`src/rtl/mem_rr_arbiter_if.sv`:
```
`default_nettype none
// ============================================================================
//  Module      : mem_rr_arbiter_if
//  Description : Core-side and memory-side bus bundle of the memory arbiter.
//  Revision    : 1.0 - initial release
// ============================================================================
interface mem_rr_arbiter_if #(
    parameter int NUM_REQ         = 3,
    parameter int MAX_OUTSTANDING = 4
);
    localparam int C_CNT_W = $clog2(MAX_OUTSTANDING) + 1;

    logic [NUM_REQ-1:0]      req_i;
    logic [NUM_REQ*32-1:0]   addr_i;
    logic [NUM_REQ-1:0]      we_i;
    logic [NUM_REQ*4-1:0]    be_i;
    logic [NUM_REQ*32-1:0]   wdata_i;
    logic [NUM_REQ-1:0]      gnt_o;
    logic [NUM_REQ*32-1:0]   rdata_o;
    logic [NUM_REQ-1:0]      rvalid_o;
    logic                    mem_req_o;
    logic [31:0]             mem_addr_o;
    logic                    mem_we_o;
    logic [3:0]              mem_be_o;
    logic [31:0]             mem_wdata_o;
    logic                    mem_gnt_i;
    logic [31:0]             mem_rdata_i;
    logic                    mem_rvalid_i;
    logic [C_CNT_W-1:0]      outstanding_o;
    logic                    err_o;

    // Arbiter view
    modport slave (
        input  req_i, addr_i, we_i, be_i, wdata_i,
        input  mem_gnt_i, mem_rdata_i, mem_rvalid_i,
        output gnt_o, rdata_o, rvalid_o,
        output mem_req_o, mem_addr_o, mem_we_o, mem_be_o, mem_wdata_o,
        output outstanding_o, err_o
    );

    // Environment view (requesters plus memory controller)
    modport master (
        output req_i, addr_i, we_i, be_i, wdata_i,
        output mem_gnt_i, mem_rdata_i, mem_rvalid_i,
        input  gnt_o, rdata_o, rvalid_o,
        input  mem_req_o, mem_addr_o, mem_we_o, mem_be_o, mem_wdata_o,
        input  outstanding_o, err_o
    );
endinterface
`default_nettype wire

```
`src/rtl/mem_rr_arbiter.sv`:
```
`default_nettype none
// ============================================================================
//  Module      : mem_rr_arbiter
//  Description : Round-robin arbiter sharing one memory port among NUM_REQ
//                requesters, with in-order response routing via an ID FIFO.
//  Revision    : 1.0 - initial release
// ============================================================================
module mem_rr_arbiter #(
    parameter int NUM_REQ         = 3,
    parameter int MAX_OUTSTANDING = 4
) (
    input  wire logic          clk,
    input  wire logic          rst,
    mem_rr_arbiter_if.slave    bus
);
    localparam int IDW       = $clog2(NUM_REQ);
    localparam int C_PTR_W   = $clog2(MAX_OUTSTANDING);
    localparam int C_CNT_W   = C_PTR_W + 1;
    localparam logic [IDW-1:0]     C_LAST_RST = IDW'(NUM_REQ - 1);
    localparam logic [C_CNT_W-1:0] C_FULL     = C_CNT_W'(MAX_OUTSTANDING);

    localparam logic [0:0] S_UNLOCKED = 1'b0;
    localparam logic [0:0] S_LOCKED   = 1'b1;

    logic [0:0]          r_state;
    logic [0:0]          w_state_nxt;
    logic [IDW-1:0]      r_lock_idx;
    logic [IDW-1:0]      r_last_idx;
    logic [IDW-1:0]      r_fifo [MAX_OUTSTANDING];
    logic [C_PTR_W-1:0]  r_wr_ptr;
    logic [C_PTR_W-1:0]  r_rd_ptr;
    logic [C_CNT_W-1:0]  r_count;
    logic                r_err;

    logic [IDW-1:0]      w_sel;
    logic                w_valid_sel;
    logic                w_push;
    logic                w_pop;
    logic [IDW-1:0]      w_head;

    // Rotating priority scan starting just after the last served requester
    always_comb begin
        int unsigned v_idx;
        logic        v_found;
        w_sel   = r_lock_idx;
        v_idx   = 0;
        v_found = 1'b0;
        if (r_state == S_UNLOCKED) begin
            w_sel = r_last_idx;
            for (int i = 1; i <= NUM_REQ; i++) begin
                v_idx = (int'(r_last_idx) + i) % NUM_REQ;
                if (!v_found && bus.req_i[v_idx]) begin
                    v_found = 1'b1;
                    w_sel   = IDW'(v_idx);
                end
            end
        end
    end

    // Full FIFO blocks new requests regardless of a same-cycle pop
    assign w_valid_sel = bus.req_i[w_sel] && (r_count < C_FULL);
    assign w_push      = w_valid_sel && bus.mem_gnt_i;
    assign w_pop       = bus.mem_rvalid_i && (r_count != '0);
    assign w_head      = r_fifo[r_rd_ptr];

    // Lock FSM: state register
    always_ff @(posedge clk or posedge rst) begin
        if (rst) begin
            r_state <= S_UNLOCKED;
        end else begin
            r_state <= w_state_nxt;
        end
    end

    // Lock FSM: next state
    always_comb begin
        w_state_nxt = r_state;
        case (r_state)
            S_UNLOCKED: if (w_valid_sel && !bus.mem_gnt_i) w_state_nxt = S_LOCKED;
            S_LOCKED:   if (w_push || !bus.req_i[r_lock_idx]) w_state_nxt = S_UNLOCKED;
            default:    w_state_nxt = S_UNLOCKED;
        endcase
    end

    // Lock FSM: outputs (memory port, grants, response routing)
    always_comb begin
        bus.mem_req_o   = w_valid_sel;
        bus.mem_addr_o  = '0;
        bus.mem_we_o    = 1'b0;
        bus.mem_be_o    = '0;
        bus.mem_wdata_o = '0;
        bus.gnt_o       = '0;
        bus.rvalid_o    = '0;
        bus.rdata_o     = '0;
        if (w_valid_sel) begin
            bus.mem_addr_o  = bus.addr_i[int'(w_sel)*32 +: 32];
            bus.mem_we_o    = bus.we_i[w_sel];
            bus.mem_be_o    = bus.be_i[int'(w_sel)*4 +: 4];
            bus.mem_wdata_o = bus.wdata_i[int'(w_sel)*32 +: 32];
        end
        if (w_push) begin
            bus.gnt_o[w_sel] = 1'b1;
        end
        if (w_pop) begin
            bus.rvalid_o[w_head]                 = 1'b1;
            bus.rdata_o[int'(w_head)*32 +: 32]   = bus.mem_rdata_i;
        end
    end

    always_ff @(posedge clk or posedge rst) begin
        if (rst) begin
            r_lock_idx <= '0;
            r_last_idx <= C_LAST_RST;
            r_wr_ptr   <= '0;
            r_rd_ptr   <= '0;
            r_count    <= '0;
            r_err      <= 1'b0;
        end else begin
            if (r_state == S_UNLOCKED && w_valid_sel && !bus.mem_gnt_i) begin
                r_lock_idx <= w_sel;
            end
            if (w_push) begin
                r_last_idx <= w_sel;
                r_wr_ptr   <= r_wr_ptr + 1'b1;
            end
            if (w_pop) begin
                r_rd_ptr <= r_rd_ptr + 1'b1;
            end
            r_count <= r_count + C_CNT_W'(w_push) - C_CNT_W'(w_pop);
            if (bus.mem_rvalid_i && r_count == '0) begin
                r_err <= 1'b1;
            end
        end
    end

    // ID storage needs no reset: only entries between the pointers are read
    always_ff @(posedge clk) begin
        if (w_push) begin
            r_fifo[r_wr_ptr] <= w_sel;
        end
    end

    assign bus.outstanding_o = r_count;
    assign bus.err_o         = r_err;

endmodule
`default_nettype wire

```
`src/flat_wrapper.sv`:
```
// flat-port wrapper written by rule: the top's interface ports become plain ports
module mem_rr_arbiter_flat 
#(
    parameter int NUM_REQ         = 3,
    parameter int MAX_OUTSTANDING = 4
)
  (clk, rst, bus_req_i, bus_addr_i, bus_we_i, bus_be_i, bus_wdata_i, bus_mem_gnt_i, bus_mem_rdata_i, bus_mem_rvalid_i, bus_gnt_o, bus_rdata_o, bus_rvalid_o, bus_mem_req_o, bus_mem_addr_o, bus_mem_we_o, bus_mem_be_o, bus_mem_wdata_o, bus_outstanding_o, bus_err_o);
  mem_rr_arbiter_if #(.NUM_REQ(NUM_REQ), .MAX_OUTSTANDING(MAX_OUTSTANDING)) bus_i ();
  input  wire logic clk;
  input  wire logic rst;
  input wire logic [$bits(bus_i.req_i)-1:0] bus_req_i;
  input wire logic [$bits(bus_i.addr_i)-1:0] bus_addr_i;
  input wire logic [$bits(bus_i.we_i)-1:0] bus_we_i;
  input wire logic [$bits(bus_i.be_i)-1:0] bus_be_i;
  input wire logic [$bits(bus_i.wdata_i)-1:0] bus_wdata_i;
  input wire logic [$bits(bus_i.mem_gnt_i)-1:0] bus_mem_gnt_i;
  input wire logic [$bits(bus_i.mem_rdata_i)-1:0] bus_mem_rdata_i;
  input wire logic [$bits(bus_i.mem_rvalid_i)-1:0] bus_mem_rvalid_i;
  output wire logic [$bits(bus_i.gnt_o)-1:0] bus_gnt_o;
  output wire logic [$bits(bus_i.rdata_o)-1:0] bus_rdata_o;
  output wire logic [$bits(bus_i.rvalid_o)-1:0] bus_rvalid_o;
  output wire logic [$bits(bus_i.mem_req_o)-1:0] bus_mem_req_o;
  output wire logic [$bits(bus_i.mem_addr_o)-1:0] bus_mem_addr_o;
  output wire logic [$bits(bus_i.mem_we_o)-1:0] bus_mem_we_o;
  output wire logic [$bits(bus_i.mem_be_o)-1:0] bus_mem_be_o;
  output wire logic [$bits(bus_i.mem_wdata_o)-1:0] bus_mem_wdata_o;
  output wire logic [$bits(bus_i.outstanding_o)-1:0] bus_outstanding_o;
  output wire logic [$bits(bus_i.err_o)-1:0] bus_err_o;
  assign bus_i.req_i = bus_req_i;
  assign bus_i.addr_i = bus_addr_i;
  assign bus_i.we_i = bus_we_i;
  assign bus_i.be_i = bus_be_i;
  assign bus_i.wdata_i = bus_wdata_i;
  assign bus_i.mem_gnt_i = bus_mem_gnt_i;
  assign bus_i.mem_rdata_i = bus_mem_rdata_i;
  assign bus_i.mem_rvalid_i = bus_mem_rvalid_i;
  assign bus_gnt_o = bus_i.gnt_o;
  assign bus_rdata_o = bus_i.rdata_o;
  assign bus_rvalid_o = bus_i.rvalid_o;
  assign bus_mem_req_o = bus_i.mem_req_o;
  assign bus_mem_addr_o = bus_i.mem_addr_o;
  assign bus_mem_we_o = bus_i.mem_we_o;
  assign bus_mem_be_o = bus_i.mem_be_o;
  assign bus_mem_wdata_o = bus_i.mem_wdata_o;
  assign bus_outstanding_o = bus_i.outstanding_o;
  assign bus_err_o = bus_i.err_o;
  mem_rr_arbiter #(.NUM_REQ(NUM_REQ), .MAX_OUTSTANDING(MAX_OUTSTANDING)) u_core (.clk(clk), .rst(rst), .bus(bus_i));
endmodule
```
`config.mk`:
```
export PLATFORM = asap7
export DESIGN_NAME = mem_rr_arbiter_flat
export DESIGN_NICKNAME = d
export VERILOG_FILES = /design/src/rtl/mem_rr_arbiter_if.sv /design/src/rtl/mem_rr_arbiter.sv /design/src/flat_wrapper.sv
export SDC_FILE = /design/constraint.sdc
export NUM_CORES = 1
export LEC_CHECK = 0
export BUFFER_PORTS_ARGS = -buffer_cell BUFx4_ASAP7_75t_R
export CAP_MARGIN = 20
export CORE_ASPECT_RATIO = 0.6
export CORE_UTILIZATION = 38
export CORNER = BC
export CTS_CLUSTER_SIZE = 20
export DETAILED_ROUTE_END_ITERATION = 8
export GPL_TIMING_DRIVEN = 0
export PLACE_DENSITY = 0.81
export SYNTH_ARGS = -nofsm -noshare
export SYNTH_HDL_FRONTEND = slang
export SYNTH_SLANG_ARGS = --single-unit
```
`constraint.sdc`:
```
# times in ps, capacitances in fF
create_clock -name clk -period 240 [get_ports clk]
set_clock_uncertainty 10 [all_clocks]
set_input_delay 12 -clock clk [delete_from_list [all_inputs] [get_ports clk]]
set_output_delay 12 -clock clk [all_outputs]
set_load 5 [all_outputs]
```
# Word level (Yosys, flattened, before mapping)
# Memories as Yosys holds them, arrays and structs flattened.
# Index checks and enable logic that the tools add are counted.
classes:
  reduce_logical: 18
  mux: 36
  n_bitwise: 2
  div: 3
  magnitude_cmp: 9
  shifts: 5
  addsub: 8
op_table:
  columns: ["op", "count"]
  rows:
  - ["$shiftx A96 B8 Y32", 2]
  - ["$and A96 B96 Y96", 1]
  - ["$lt A32 B3 Y1 const B", 3]
  - ["$mod A32 B3 Y32 const B", 3]
  - ["$mux W96", 1]
  - ["$shift A32 B33 Y96 const A", 1]
  - ["$shiftx A32 B33 Y96", 1]
  - ["$mux W32", 2]
  - ["$neg A7 Y33", 1]
  - ["$mux W1", 17]
  - ["$bmux W1 S2", 6]
  - ["$shiftx A12 B5 Y4", 1]
  - ["$logic_and A1 B1 Y1", 11]
  - ["$lt A2 B3 Y1 const B", 3]
  - ["$mux W2", 4]
  - ["$add A2 B2 Y3 const B", 2]
  - ["$mux W3", 2]
  - ["$add A2 B1 Y2 const B", 2]
  - ["$demux W1 S2", 2]
  - ["$ge A2 B1 Y1 const B", 2]
  - ["$logic_not A1 Y1", 4]
  - ["$mux W4", 1]
  - ["$add A2 B1 Y3 const B", 1]
  - ["$add A3 B1 Y3", 1]
  - ["7 further kinds", 7]
word_totals:
  register_bits: 13
  output_inout_bits: 176
  word_cells: 89
  mem_count: 1
  input_bits: 246
  mem_bits_rw: 8
mem_list:
  columns: ["name", "depth", "word_bits", "rd", "rd_ports_with_merged_regs", "wr", "line", "text"]
  rows:
  - ["u_core.r_fifo", 4, 2, 1, 0, 1, "mem_rr_arbiter.sv:29", "logic [IDW-1:0] r_fifo [MAX_OUTSTANDING];"]

# Depth between registers and ports, before layout
# Gate-level depths: netlist of run 1.
depth:
  ltp_word: 21
  depth_mapped: 10

# Worst setup path before layout of run 1
# OpenSTA, ideal clock, no wires.
synth_timing:
  path_type: "reg2reg"
  from: "register u_core.r_last_idx[0]"
  to: "register u_core.r_count[2], in the netlist u_core.bus.outstanding_o[2]"
  arrival_ps: 230.9
  path_stages_with_launch: 10
  slack_ps: -15.6
  n_path_buf: 0
  setup_time_ps: 14.6
  period_less_slack_ps: 255.6
  t_required_ps: 215.4
  path_cell_list: "DFFASRHQNx1 AND2x2 OA211x2 AOI211x1 AO32x1 AND2x4 AND3x1 FAx1 MAJx2 INVx1"
synth_between:
  elab_chain_cells: 20
  word_cells_on_any_way: 30
  classes_between: "add/sub (5); div (3); mux (16); reduce/logical (6)"
synth_lines:
  columns: ["element", "line", "text"]
  rows:
  - ["start, declared", "mem_rr_arbiter.sv:28", "logic [IDW-1:0] r_last_idx;"]
  - ["start signal, assigned", "mem_rr_arbiter.sv:123", "r_last_idx <= w_sel;"]
  - ["$add A2 B1 Y3", "mem_rr_arbiter.sv:51", "v_idx = (int'(r_last_idx) + i) % NUM_REQ;"]
  - ["$mod A32 B3 Y32", "mem_rr_arbiter.sv:51", null]
  - ["$bmux W1 S2", "mem_rr_arbiter.sv:52", "if (!v_found && bus.req_i[v_idx]) begin"]
  - ["$mux W1 (not written as such)", "mem_rr_arbiter.sv:52", null]
  - ["$mux W1", "mem_rr_arbiter.sv:52", null]
  - ["$mux W1", "mem_rr_arbiter.sv:48", "if (r_state == S_UNLOCKED) begin"]
  - ["$logic_not A1 Y1", "mem_rr_arbiter.sv:52", null]
  - ["$logic_and A1 B1 Y1", "mem_rr_arbiter.sv:52", null]
  - ["[... 4 more ...]", null, null]
  - ["$mux W2 (*)", "mem_rr_arbiter.sv:52", null]
  - ["$mux W2 (*)", "mem_rr_arbiter.sv:48", null]
  - ["$bmux W1 S2 (*)", "mem_rr_arbiter.sv:61", "assign w_valid_sel = bus.req_i[w_sel] && (r_count < C_FULL);"]
  - ["$mux W1 (not written as such) (*)", "mem_rr_arbiter.sv:61", null]
  - ["$logic_and A1 B1 Y1 (*)", "mem_rr_arbiter.sv:61", null]
  - ["$logic_and A1 B1 Y1 (*)", "mem_rr_arbiter.sv:62", "assign w_push = w_valid_sel && bus.mem_gnt_i;"]
  - ["$add A3 B1 Y3 (*)", "mem_rr_arbiter.sv:129", "r_count <= r_count + C_CNT_W'(w_push) - C_CNT_W'(w_pop);"]
  - ["$sub A3 B1 Y3 (*)", "mem_rr_arbiter.sv:129", null]
  - ["end signal, assigned", "mem_rr_arbiter.sv:129", null]
  - ["end, declared", "mem_rr_arbiter.sv:32", "logic [C_CNT_W-1:0] r_count;"]
# Mark *: on every way between the ends. The rest lies on a longest branch, timed or not. The select of a mux whose other input is x is not followed.
# A chain may end at the register's enable or synchronous reset.

# Worst setup path after layout of run 1
layout_timing:
  from: "register u_core.r_last_idx[0]"
  to: "output bus_mem_addr_o[0]"
layout_between:
  elab_chain_cells: 18
  word_cells_on_any_way: 29
  classes_between: "add/sub (3); div (3); shift (1); mux (17); reduce/logical (5)"
layout_lines:
  columns: ["element", "line", "text"]
  rows:
  - ["$add A2 B1 Y3", "mem_rr_arbiter.sv:51", null]
  - ["$mod A32 B3 Y32", "mem_rr_arbiter.sv:51", null]
  - ["$bmux W1 S2", "mem_rr_arbiter.sv:52", null]
  - ["$mux W1 (not written as such)", "mem_rr_arbiter.sv:52", null]
  - ["$mux W1", "mem_rr_arbiter.sv:52", null]
  - ["$mux W1", "mem_rr_arbiter.sv:48", null]
  - ["$logic_not A1 Y1", "mem_rr_arbiter.sv:52", null]
  - ["$logic_and A1 B1 Y1", "mem_rr_arbiter.sv:52", null]
  - ["$mux W1", "mem_rr_arbiter.sv:52", null]
  - ["$mux W1", "mem_rr_arbiter.sv:48", null]
  - ["$logic_not A1 Y1", "mem_rr_arbiter.sv:52", null]
  - ["$logic_and A1 B1 Y1", "mem_rr_arbiter.sv:52", null]
  - ["$mux W2 (*)", "mem_rr_arbiter.sv:52", null]
  - ["$mux W2 (*)", "mem_rr_arbiter.sv:48", null]
  - ["branches (longest 3 deep; another with $shiftx A96 B8 Y32)", null, null]
  - ["$mux W32 (*)", "mem_rr_arbiter.sv:95", "if (w_valid_sel) begin"]
  - ["end, declared", "flat_wrapper.sv:23", "output wire logic [$bits(bus_i.mem_addr_o)-1:0] bus_mem_addr_o;"]
# Every way passes the cells marked *. The select of a mux whose other input is x is not followed.

==> impl_metrics.ini, run 1 <==
[status]
run_status = complete, but fails checks
violations = setup timing

[critical_path]
cp.arrival_ps = 280
rr_startpoint = u_core.r_last_idx[0]$_DFFE_PP0P_
crit_buf_inv = 2
cp_cell_sequence = XNOR2x2 -> AND3x1 -> AOI211x1 -> AO32x2 -> AND2x4 -> BUFx6f -> OA21x2 -> BUFx6f
r2r_end = u_core.bus.outstanding_o[1]$_DFF_PP0_
worstPathRequired_ps = 218
cpMostUsedCell = BUFx6f
reg2reg_depth = 9
cp_top_family = compound AO/OA/AOI/OAI gates
path_class = flop to output pin
critPathMaxStageDelay_ps = 57
critPathLaunchType = flop
crit_fanout = 6
cp-end-kind = output pin
cpMaxStageDelayCell = DFFASRHQNx1
r2r_slack_ps = -40

[min_path]
min_path_cells = 4
holdPathEnd = u_core.bus.outstanding_o[0]$_DFF_PP0_
hold_class = input pin to flop
hp-start = bus_mem_rvalid_i

[sta]
timing.fmax_mhz = 3310
fin_ws_ps = -61.8
slew_violations = 0
hold_viol = 0
layout_min_cycle_time_ps = 302
rsz0062_at_grt = true
tightest_slew_ps = 86.2
tns_ps = -7548
fin_crit_sh_pct = 126
setup_viol = 189
holdWs_ps = 7.54
slew_headroom_pct = 73.1

[power_and_ir_drop]
power.leakage_nw = 108
vdd_drop_max_mv = 17.7
power_density_mw_per_mm2 = 42300
total_power_mw = 5.24

[yosys]
ys_top_cells_by_count = 307 x AND2x2, 142 x OA21x2, 31 x BUFx2
yosys-top-cells-area = AND2x2 42%, OA21x2 23%, DFFASRHQNx1 7.8%
yosys_warnings = 1
ys_ff_latch = 21
synth_area_sq_um = 63.4
yosysMostFrequentCell = AND2x2
yosysSeqAreaShare_pct = 11.4
postSynthCellCount = 632
synthFlopType = DFFASRHQNx1
synth_top_area_share_pct = 42.3
async_flop_share_pct = 61.9
avgSynthCellArea_sq_um = 0.100
synth_top_cell_by_area = AND2x2
synth_cell_type_count = 36

[finish]
drive_gt1_share_pct = 90.5
stdcell_count = 1182
multi_input_area_sq_um = 53.2
layout.area.seq_sq_um = 7.26
n_fill_cell = 826
area_delta_synth_final_pct = 95.3
fin_area_sq_um = 124
num-nets-final = 1358
antennaDiodeCount = 0

[job]
cap_violations = 0

[cts]
clk_latency_ps = 40
cts_root_buf = BUFx4
clkSinkCount = 21
clk_pin_slew_ps = 18
cts_buffers = 3
cts_tree = done
clockBufferDepth = 2
h-tree-depth = 1

[detailed_routing]
routed-wl-m4_microns = 489
m3_length_mm = 1.10
m2Wirelength_microns = 971
antenna_left = 0
wirelength_mm = 2.88
dr.pass1.iters = 4
avgViaCountPerCell = 6.51
wl_per_cell_microns = 2.44
drt_iter0_drc = 156
vias = 7697
drcViolationCount = 0

[placement]
post-dp-hpwl_mm = 2.37
place_congestion = 0.608
placed_cell_area_sq_um = 109
post-place-cells = 1136
numPortBuffers = 420

[die]
die_h_microns = 12.0
die_w_microns = 18.7
row_count = 36
initial_core_util_pct = 39.2
die-area_sq_um = 224
coreArea_sq_um = 162
io_pins = 422

[grt]
grtUsageTotal_pct = 14.5
grt_pass1_vias = 7250
grt-ovfl-total = 0
grt_max_degree = 14
grt_first_pass_wirelength_mm = 4.10
-- layout by cell type, fill, tap and decap left out, drive strengths merged, types with 2 or more instances in the layout --
master,n
TIEHI,13
OA21,142
AND3,18
DFFHQN,8
AO32,2
AO21,9
OAI21,2
MAJ,2
AND4,5
INV,24
NAND2,12
NOR2,5
AOI21,5
BUF,515
AND2,310
DFFASRHQN,13
OA211,10
XNOR2,6
-- stage by stage --
stage               setup slack [ps]  util, %
floorplan                      -11.7        -
global placement               -25.9     67.5
detailed placement             -26.8     67.5
CTS                            -60.3     73.5
global route                   -67.8     76.6
finish                         -61.8     76.6
-- worst max path at each step --
stage	start	slack (ps)	to	depth (start not counted)
3_5_place_dp	u_core.r_last_idx[0]$_DFFE_PP0P_	-27	u_core.bus.outstanding_o[2]$_DFF_PP0_	9
2_1_floorplan	u_core.r_last_idx[0]$_DFFE_PP0P_	-12	u_core.bus.outstanding_o[2]$_DFF_PP0_	9
4_1_cts	u_core.r_last_idx[1]$_DFFE_PP1P_	-60	bus_mem_addr_o[0]	8
6_report	u_core.r_last_idx[0]$_DFFE_PP0P_	-62	bus_mem_addr_o[0]	8
3_3_place_gp	u_core.r_last_idx[0]$_DFFE_PP0P_	-26	u_core.bus.outstanding_o[2]$_DFF_PP0_	9
5_1_grt	u_core.r_last_idx[1]$_DFFE_PP1P_	-68	bus_mem_addr_o[0]	8
-- power by group --
part	switching (mW)	internal (mW)	total [mW]	leakage, nW
sequential	0.0621	0.238	0.300	2.72
combinational	2.13	2.73	4.85	105
clock	0.0413	0.0399	0.0813	0.304
total	2.23	3.01	5.24	108
-- routing by layer --
layer / part of all wire [%] / GRT usage, %
M2: 34 / 29.4
M3: 38 / 23.2
M4: 17 / 11.4
M5: 11 / 9.07
M6: 0.035 / 0
M7: 0 / 0
-- final cells by class --
class                      count  share of cell area [%]
multi-input combinational    537                    43.0
tap                           72                    1.69
clock buffer                   4                   0.329
timing repair buffer         459                    42.5
inverter                      24                   0.847
tie                           13                   0.459
buffer                        52                    5.38
sequential                    21                    5.86
-- kinds of logic after synthesis --
family	count (synthesis)	synth area share (%)
buffers and inverters	76	8.39
AOI/OAI and AO/OA	175	29.1
xor gates and xnor gates	6	1.54
adders and majority gates	3	0.735
DFF	21	11.4
and+or+nand+nor	350	48.7
other	1	0.0689
-- repair_timing --
item / 4_1_cts / 5_1_grt
endpoints found under the hold margin: 16 / 0
gates resized for setup: 259 / 124
setup buffers: 13 / 6
cloned: 13 / 7
pin swaps: 14 / 14
hold buffers: 4 / 0
setup endpoints to repair: 178 / 190
-- worst reg2reg max path: stages, from the launching register on --
cell and delay [ps]:
DFFASRHQNx1 57, XNOR2x2 29, AND3x1 20, AOI211x1 15, AO32x2 45, AND2x4 23
BUFx6f 15, AND3x4 17, FAx1 28, INVx1 9
-- state kept, by name (all words and copies together) (netlist names) --
| signal | flops |
|---|---|
| u_core.r_wr_ptr | 2 |
| u_core.r_fifo | 8 |
| u_core.r_lock_idx | 2 |
| u_core.bus.outstanding_o | 3 |
| u_core.r_state | 1 |
| u_core.r_rd_ptr | 2 |
| u_core.bus.err_o | 1 |
| u_core.r_last_idx | 2 |
Note: power is estimated with default switching activity, not from simulation.
==> inputs of run 2 (changes only) <==
Settings changed: PLACE_DENSITY 0.81 to 0.88.
==> run 2 against run 1 <==
The run still ends with setup timing unresolved; fmax decreased by 0.86%; final area increased by 13%; global-route usage increased by 2.8 points; sequential power about the same; critical path type unchanged; critical endpoint is now bus_mem_wdata_o[16]; largest power group unchanged.
==> impl_metrics.ini, run 2 (synthesized netlist as in run 1, its figures left out) <==
[critical_path]
cpMostUsedCell = BUFx6f
cp_cell_sequence = XNOR2x2 -> AND3x1 -> AOI211x1 -> BUFx6f -> NOR2x2 -> BUFx6f -> BUFx6f -> AND2x4 -> OA21x2 -> BUFx6f
rr_startpoint = u_core.r_last_idx[0]$_DFFE_PP0P_
cpMaxStageDelayCell = DFFASRHQNx1
critPathMaxStageDelay_ps = 59
worstPathRequired_ps = 218
r2r_end = u_core.bus.outstanding_o[1]$_DFF_PP0_
cp.arrival_ps = 282
critPathLaunchType = flop
crit_fanout = 6
reg2reg_depth = 10
path_class = flop to output pin
cp-startpoint = u_core.r_last_idx[0]$_DFFE_PP0P_
cp-end-kind = output pin
r2r_slack_ps = -47

[sta]
fin_ws_ps = -64.4
slew_headroom_pct = 69.4
fin_crit_sh_pct = 127
hold_viol = 0
timing.fmax_mhz = 3290
slew_violations = 0
setup_viol = 190
layout_min_cycle_time_ps = 304
tightest_slew_ps = 97.8
rsz0062_at_grt = true
holdWs_ps = 7.30

[finish]
largest_register = u_core.r_fifo
antennaDiodeCount = 0
stdcell_count = 1214
area_delta_synth_final_pct = 120
largest_reg_flops = 8
fin_area_sq_um = 140
num-nets-final = 1390
drive_gt1_share_pct = 90.8
layout_common_cells = 251 x BUFx4, 232 x BUFx6f, 170 x AND2x2
final_common_cell = BUFx4

[die]
coreArea_sq_um = 162
initial_core_util_pct = 39.2
die-area_sq_um = 224
die_w_microns = 18.7
die_h_microns = 12.0
row_count = 36
io_pins = 422

[power_and_ir_drop]
vdd_drop_max_mv = 20.3
total_power_mw = 6.15
power_density_mw_per_mm2 = 44000
power.leakage_nw = 130

[placement]
numPortBuffers = 420
place_congestion = 0.604
post-place-cells = 1136
post-dp-hpwl_mm = 2.38
placed_cell_area_sq_um = 109

[detailed_routing]
wl_per_cell_microns = 3.09
wirelength_mm = 3.76
dr.pass1.iters = 4
vias = 8784
avgViaCountPerCell = 7.24
drcViolationCount = 0
drt_iter0_drc = 92
antenna_left = 0

[grt]
grt_max_degree = 14
grt-ovfl-total = 0
grt_pass1_vias = 7905
grtUsageTotal_pct = 17.4
grt_first_pass_wirelength_mm = 4.80

[cts]
clk_latency_ps = 41
clockBufferDepth = 2
clk_pin_slew_ps = 20
cts_buffers = 3
cts_root_buf = BUFx4
cts_tree = done
clkSinkCount = 21
h-tree-depth = 1

[min_path]
hp-start = bus_mem_rvalid_i
holdPathEnd = u_core.bus.err_o$_DFFE_PP0P_
min_path_cells = 4
hold_class = input pin to flop

[job]
cap_violations = 0

[status]
run_status = complete, but fails checks
violations = setup timing
run 2: per-layer routing:
metal	vias to the layer above	GRT usage (%)	share of wire (%)	routed length (microns)
M1	3052	-	-	-
M2	4371	35.5	29	1080
M3	990	31.1	44	1650
M4	371	9.26	16	601
M5	0	10.2	11	419
M6	0	0	0	0
M7	-	0	0	0
run 2: critical path, delay by kind of cell, from the launching register on:
kind	cells	cell delay, ps
xor gates and xnor gates	1	33
DFF	1	59
and+or+nand+nor	3	39
AOI/OAI and AO/OA	2	33
buffers and inverters	4	70
run 2: area by class of cell:
cell class / count / area (sq um)
fillers: 539 / 22.0
repair buffers: 494 / 60.6
clock buffers: 4 / 0.379
tie cells: 13 / 0.569
plain buffers: 50 / 7.93
well taps: 72 / 2.10
inverters: 24 / 1.06
flip-flops and latches: 21 / 7.26
multi-input cells: 536 / 59.8
run 2: what timing repair did:
item                                   4_1_cts  5_1_grt
hold buffers                                 4        0
pin swaps                                   31       36
setup buffers                               39       16
resized for setup                          493      215
setup endpoints to repair                  175      190
gates cloned                                23        2
endpoints found under the hold margin       16        0
run 2: worst max path at each step:
stage,end,slack [ps]
after CTS,bus_mem_addr_o[22],-56
after detailed placement,bus_mem_wdata_o[30],-28
after global placement,bus_mem_wdata_o[30],-29
after floorplan,u_core.bus.outstanding_o[2]$_DFF_PP0_,-12
final,bus_mem_wdata_o[16],-64
after global routing,bus_mem_wdata_o[16],-67
run 2: power by group:
group | total, mW | switching, mW | internal, mW
Combinational | 5.76 | 2.47 | 3.29
Sequential | 0.303 | 0.0651 | 0.238
Clock | 0.0822 | 0.0466 | 0.0356
run 2: metrics by stage:
step,utilization [%],worst slack (ps),TNS (ps)
6_report,86.4,-64.4,-8764
5_1_grt,86.4,-66.5,-9165
4_1_cts,80.7,-56.2,-6147
3_5_place_dp,67.5,-28.5,-1557
3_3_place_gp,67.5,-29.2,-1604
2_1_floorplan,-,-11.7,-21.9
==> inputs of run 3 (changes only) <==
Settings changed: CTS_BUF_LIST set to BUFx8_ASAP7_75t_R.
==> run 3 against run 2 <==
Largest cell class unchanged; largest power group unchanged; critical path depth is the same; worst setup slack worse by 3.6 ps; the flow still finishes with violations (setup timing); register-to-register slack worse by 5 ps; critical endpoint is now bus_mem_wdata_o[11]; sequential cell count unchanged.
==> impl_metrics.ini, run 3 (synthesized netlist as in run 1, its figures left out) <==
[detailed_routing]
avgViaCountPerCell = 7.30
dr.pass1.iters = 4
m2Wirelength_mm = 1.07
m3_length_mm = 1.67
vias = 8831
drcViolationCount = 0
wl_per_cell_microns = 3.12
antenna_left = 0
wirelength_mm = 3.78
drt_iter0_drc = 108
routed-wl-m4_microns = 620

[die]
die-area_sq_um = 224
coreArea_sq_um = 162
row_count = 36
io_pins = 422
die_w_microns = 18.7
die_h_microns = 12.0
initial_core_util_pct = 39.2

[sta]
timing.fmax_mhz = 3250
holdWs_ps = 4.33
hold_viol = 0
setup_viol = 190
rsz0062_at_grt = true
fin_crit_sh_pct = 128
tightest_slew_ps = 97.8
fin_ws_ps = -68.0
slew_headroom_pct = 69.4
slew_violations = 0
layout_min_cycle_time_ps = 308
tns_ps = -8275

[status]
run_status = complete, but fails checks
violations = setup timing

[grt]
grt_max_degree = 14
grt_first_pass_wirelength_mm = 4.71
grt-ovfl-total = 0
grtUsageTotal_pct = 17.0
grt_pass1_vias = 7871

[finish]
utilization_pct = 86.0
stdcell_count = 1210
layout_common_cells = 248 x BUFx4, 232 x BUFx6f, 170 x AND2x2
antennaDiodeCount = 0
largest_register = u_core.r_fifo
drive_gt1_share_pct = 90.6
largest_reg_flops = 8
final_common_cell = BUFx4
area_delta_synth_final_pct = 119
num-nets-final = 1386

[power_and_ir_drop]
power_density_mw_per_mm2 = 44100
vdd_drop_max_mv = 18.8
power.leakage_nw = 130
total_power_mw = 6.12

[critical_path]
crit_fanout = 6
path_class = flop to output pin
r2r_slack_ps = -52
cp-end-kind = output pin
worstPathRequired_ps = 218
cp.arrival_ps = 286
critPathLaunchType = flop

[cts]
h-tree-depth = 1
clk_latency_ps = 35
clkSinkCount = 21
clk_pin_slew_ps = 13
clockBufferDepth = 2
cts_root_buf = BUFx8
cts_buffers = 3
cts_tree = done

[min_path]
hold_class = input pin to flop

[placement]
place_congestion = 0.604
post-dp-hpwl_mm = 2.38
post-place-cells = 1136
numPortBuffers = 420

[job]
cap_violations = 0
[run 3: cell types whose count changed in the layout (fill, tap and decap cells not counted), sizes merged]
cell,change
BUF,-5
INV,+1
[run 3: final cells by class]
type / count / area, sq um
Tie cell: 13 / 0.569
Multi-Input combinational cell: 536 / 59.8
Buffer: 50 / 7.64
Sequential cell: 21 / 7.26
Clock buffer: 3 / 0.525
Tap cell: 72 / 2.10
Clock inverter: 1 / 0.0437
Timing Repair Buffer: 490 / 60.0
Inverter: 24 / 1.05
Fill cell: 551 / 22.7
[run 3: path summary, 6_finish.rpt]
check                                                 start  cells after the start                                    end
max                        u_core.r_last_idx[0]$_DFFE_PP0P_                     10                    bus_mem_wdata_o[11]
min                                        bus_mem_rvalid_i                      3           u_core.bus.err_o$_DFFE_PP0P_
max reg2reg                u_core.r_last_idx[0]$_DFFE_PP0P_                      9  u_core.bus.outstanding_o[1]$_DFF_PP0_
min reg2reg                   u_core.r_fifo[1][0]$_DFFE_PP_                      1          u_core.r_fifo[1][0]$_DFFE_PP_
max in group asynchronous                               rst                      3       u_core.r_last_idx[1]$_DFFE_PP1P_
min in group asynchronous                               rst                      3           u_core.bus.err_o$_DFFE_PP0P_
[run 3: worst max-delay path, stage by stage, from the launching register on]
cell         delay (ps)
DFFASRHQNx1          59
AND2x2               26
OA211x2              25
AOI211x1             17
BUFx6f               18
NOR2x2               11
BUFx6f               20
BUFx6f               19
AND2x4               14
OA21x2               18
BUFx6f               15
[run 3: timing repair]
item | in CTS | in global routing
cloned | 23 | 2
setup buffers | 38 | 14
pin swaps | 18 | 53
endpoints found under the setup margin | 173 | 190
hold endpoints to repair | 13 | 0
hold buffers | 2 | 0
resized for setup | 431 | 264
[run 3: power by group]
part           switching [mW]  internal [mW]  leakage (nW)
Clock                  0.0473         0.0579         0.473
Sequential             0.0664          0.239          2.72
Combinational            2.46           3.25           126
Total                    2.58           3.55           130
[run 3: per-stage QoR]
| stage | setup slack (ps) | area (sq um) |
|---|---|---|
| after floorplan | -11.7 | 64.1 |
| after global placement | -29.2 | 109 |
| after detailed placement | -28.5 | 109 |
| after CTS | -49.8 | 128 |
| after global routing | -65.2 | 139 |
| final | -68.0 | 139 |
[run 3: layer usage]
layer / track usage, % / share of wire (%)
M7: 0 / 0
M6: 0 / 0
M5: 11.4 / 11
M4: 9.42 / 16
M3: 29.0 / 44
M2: 34.9 / 28
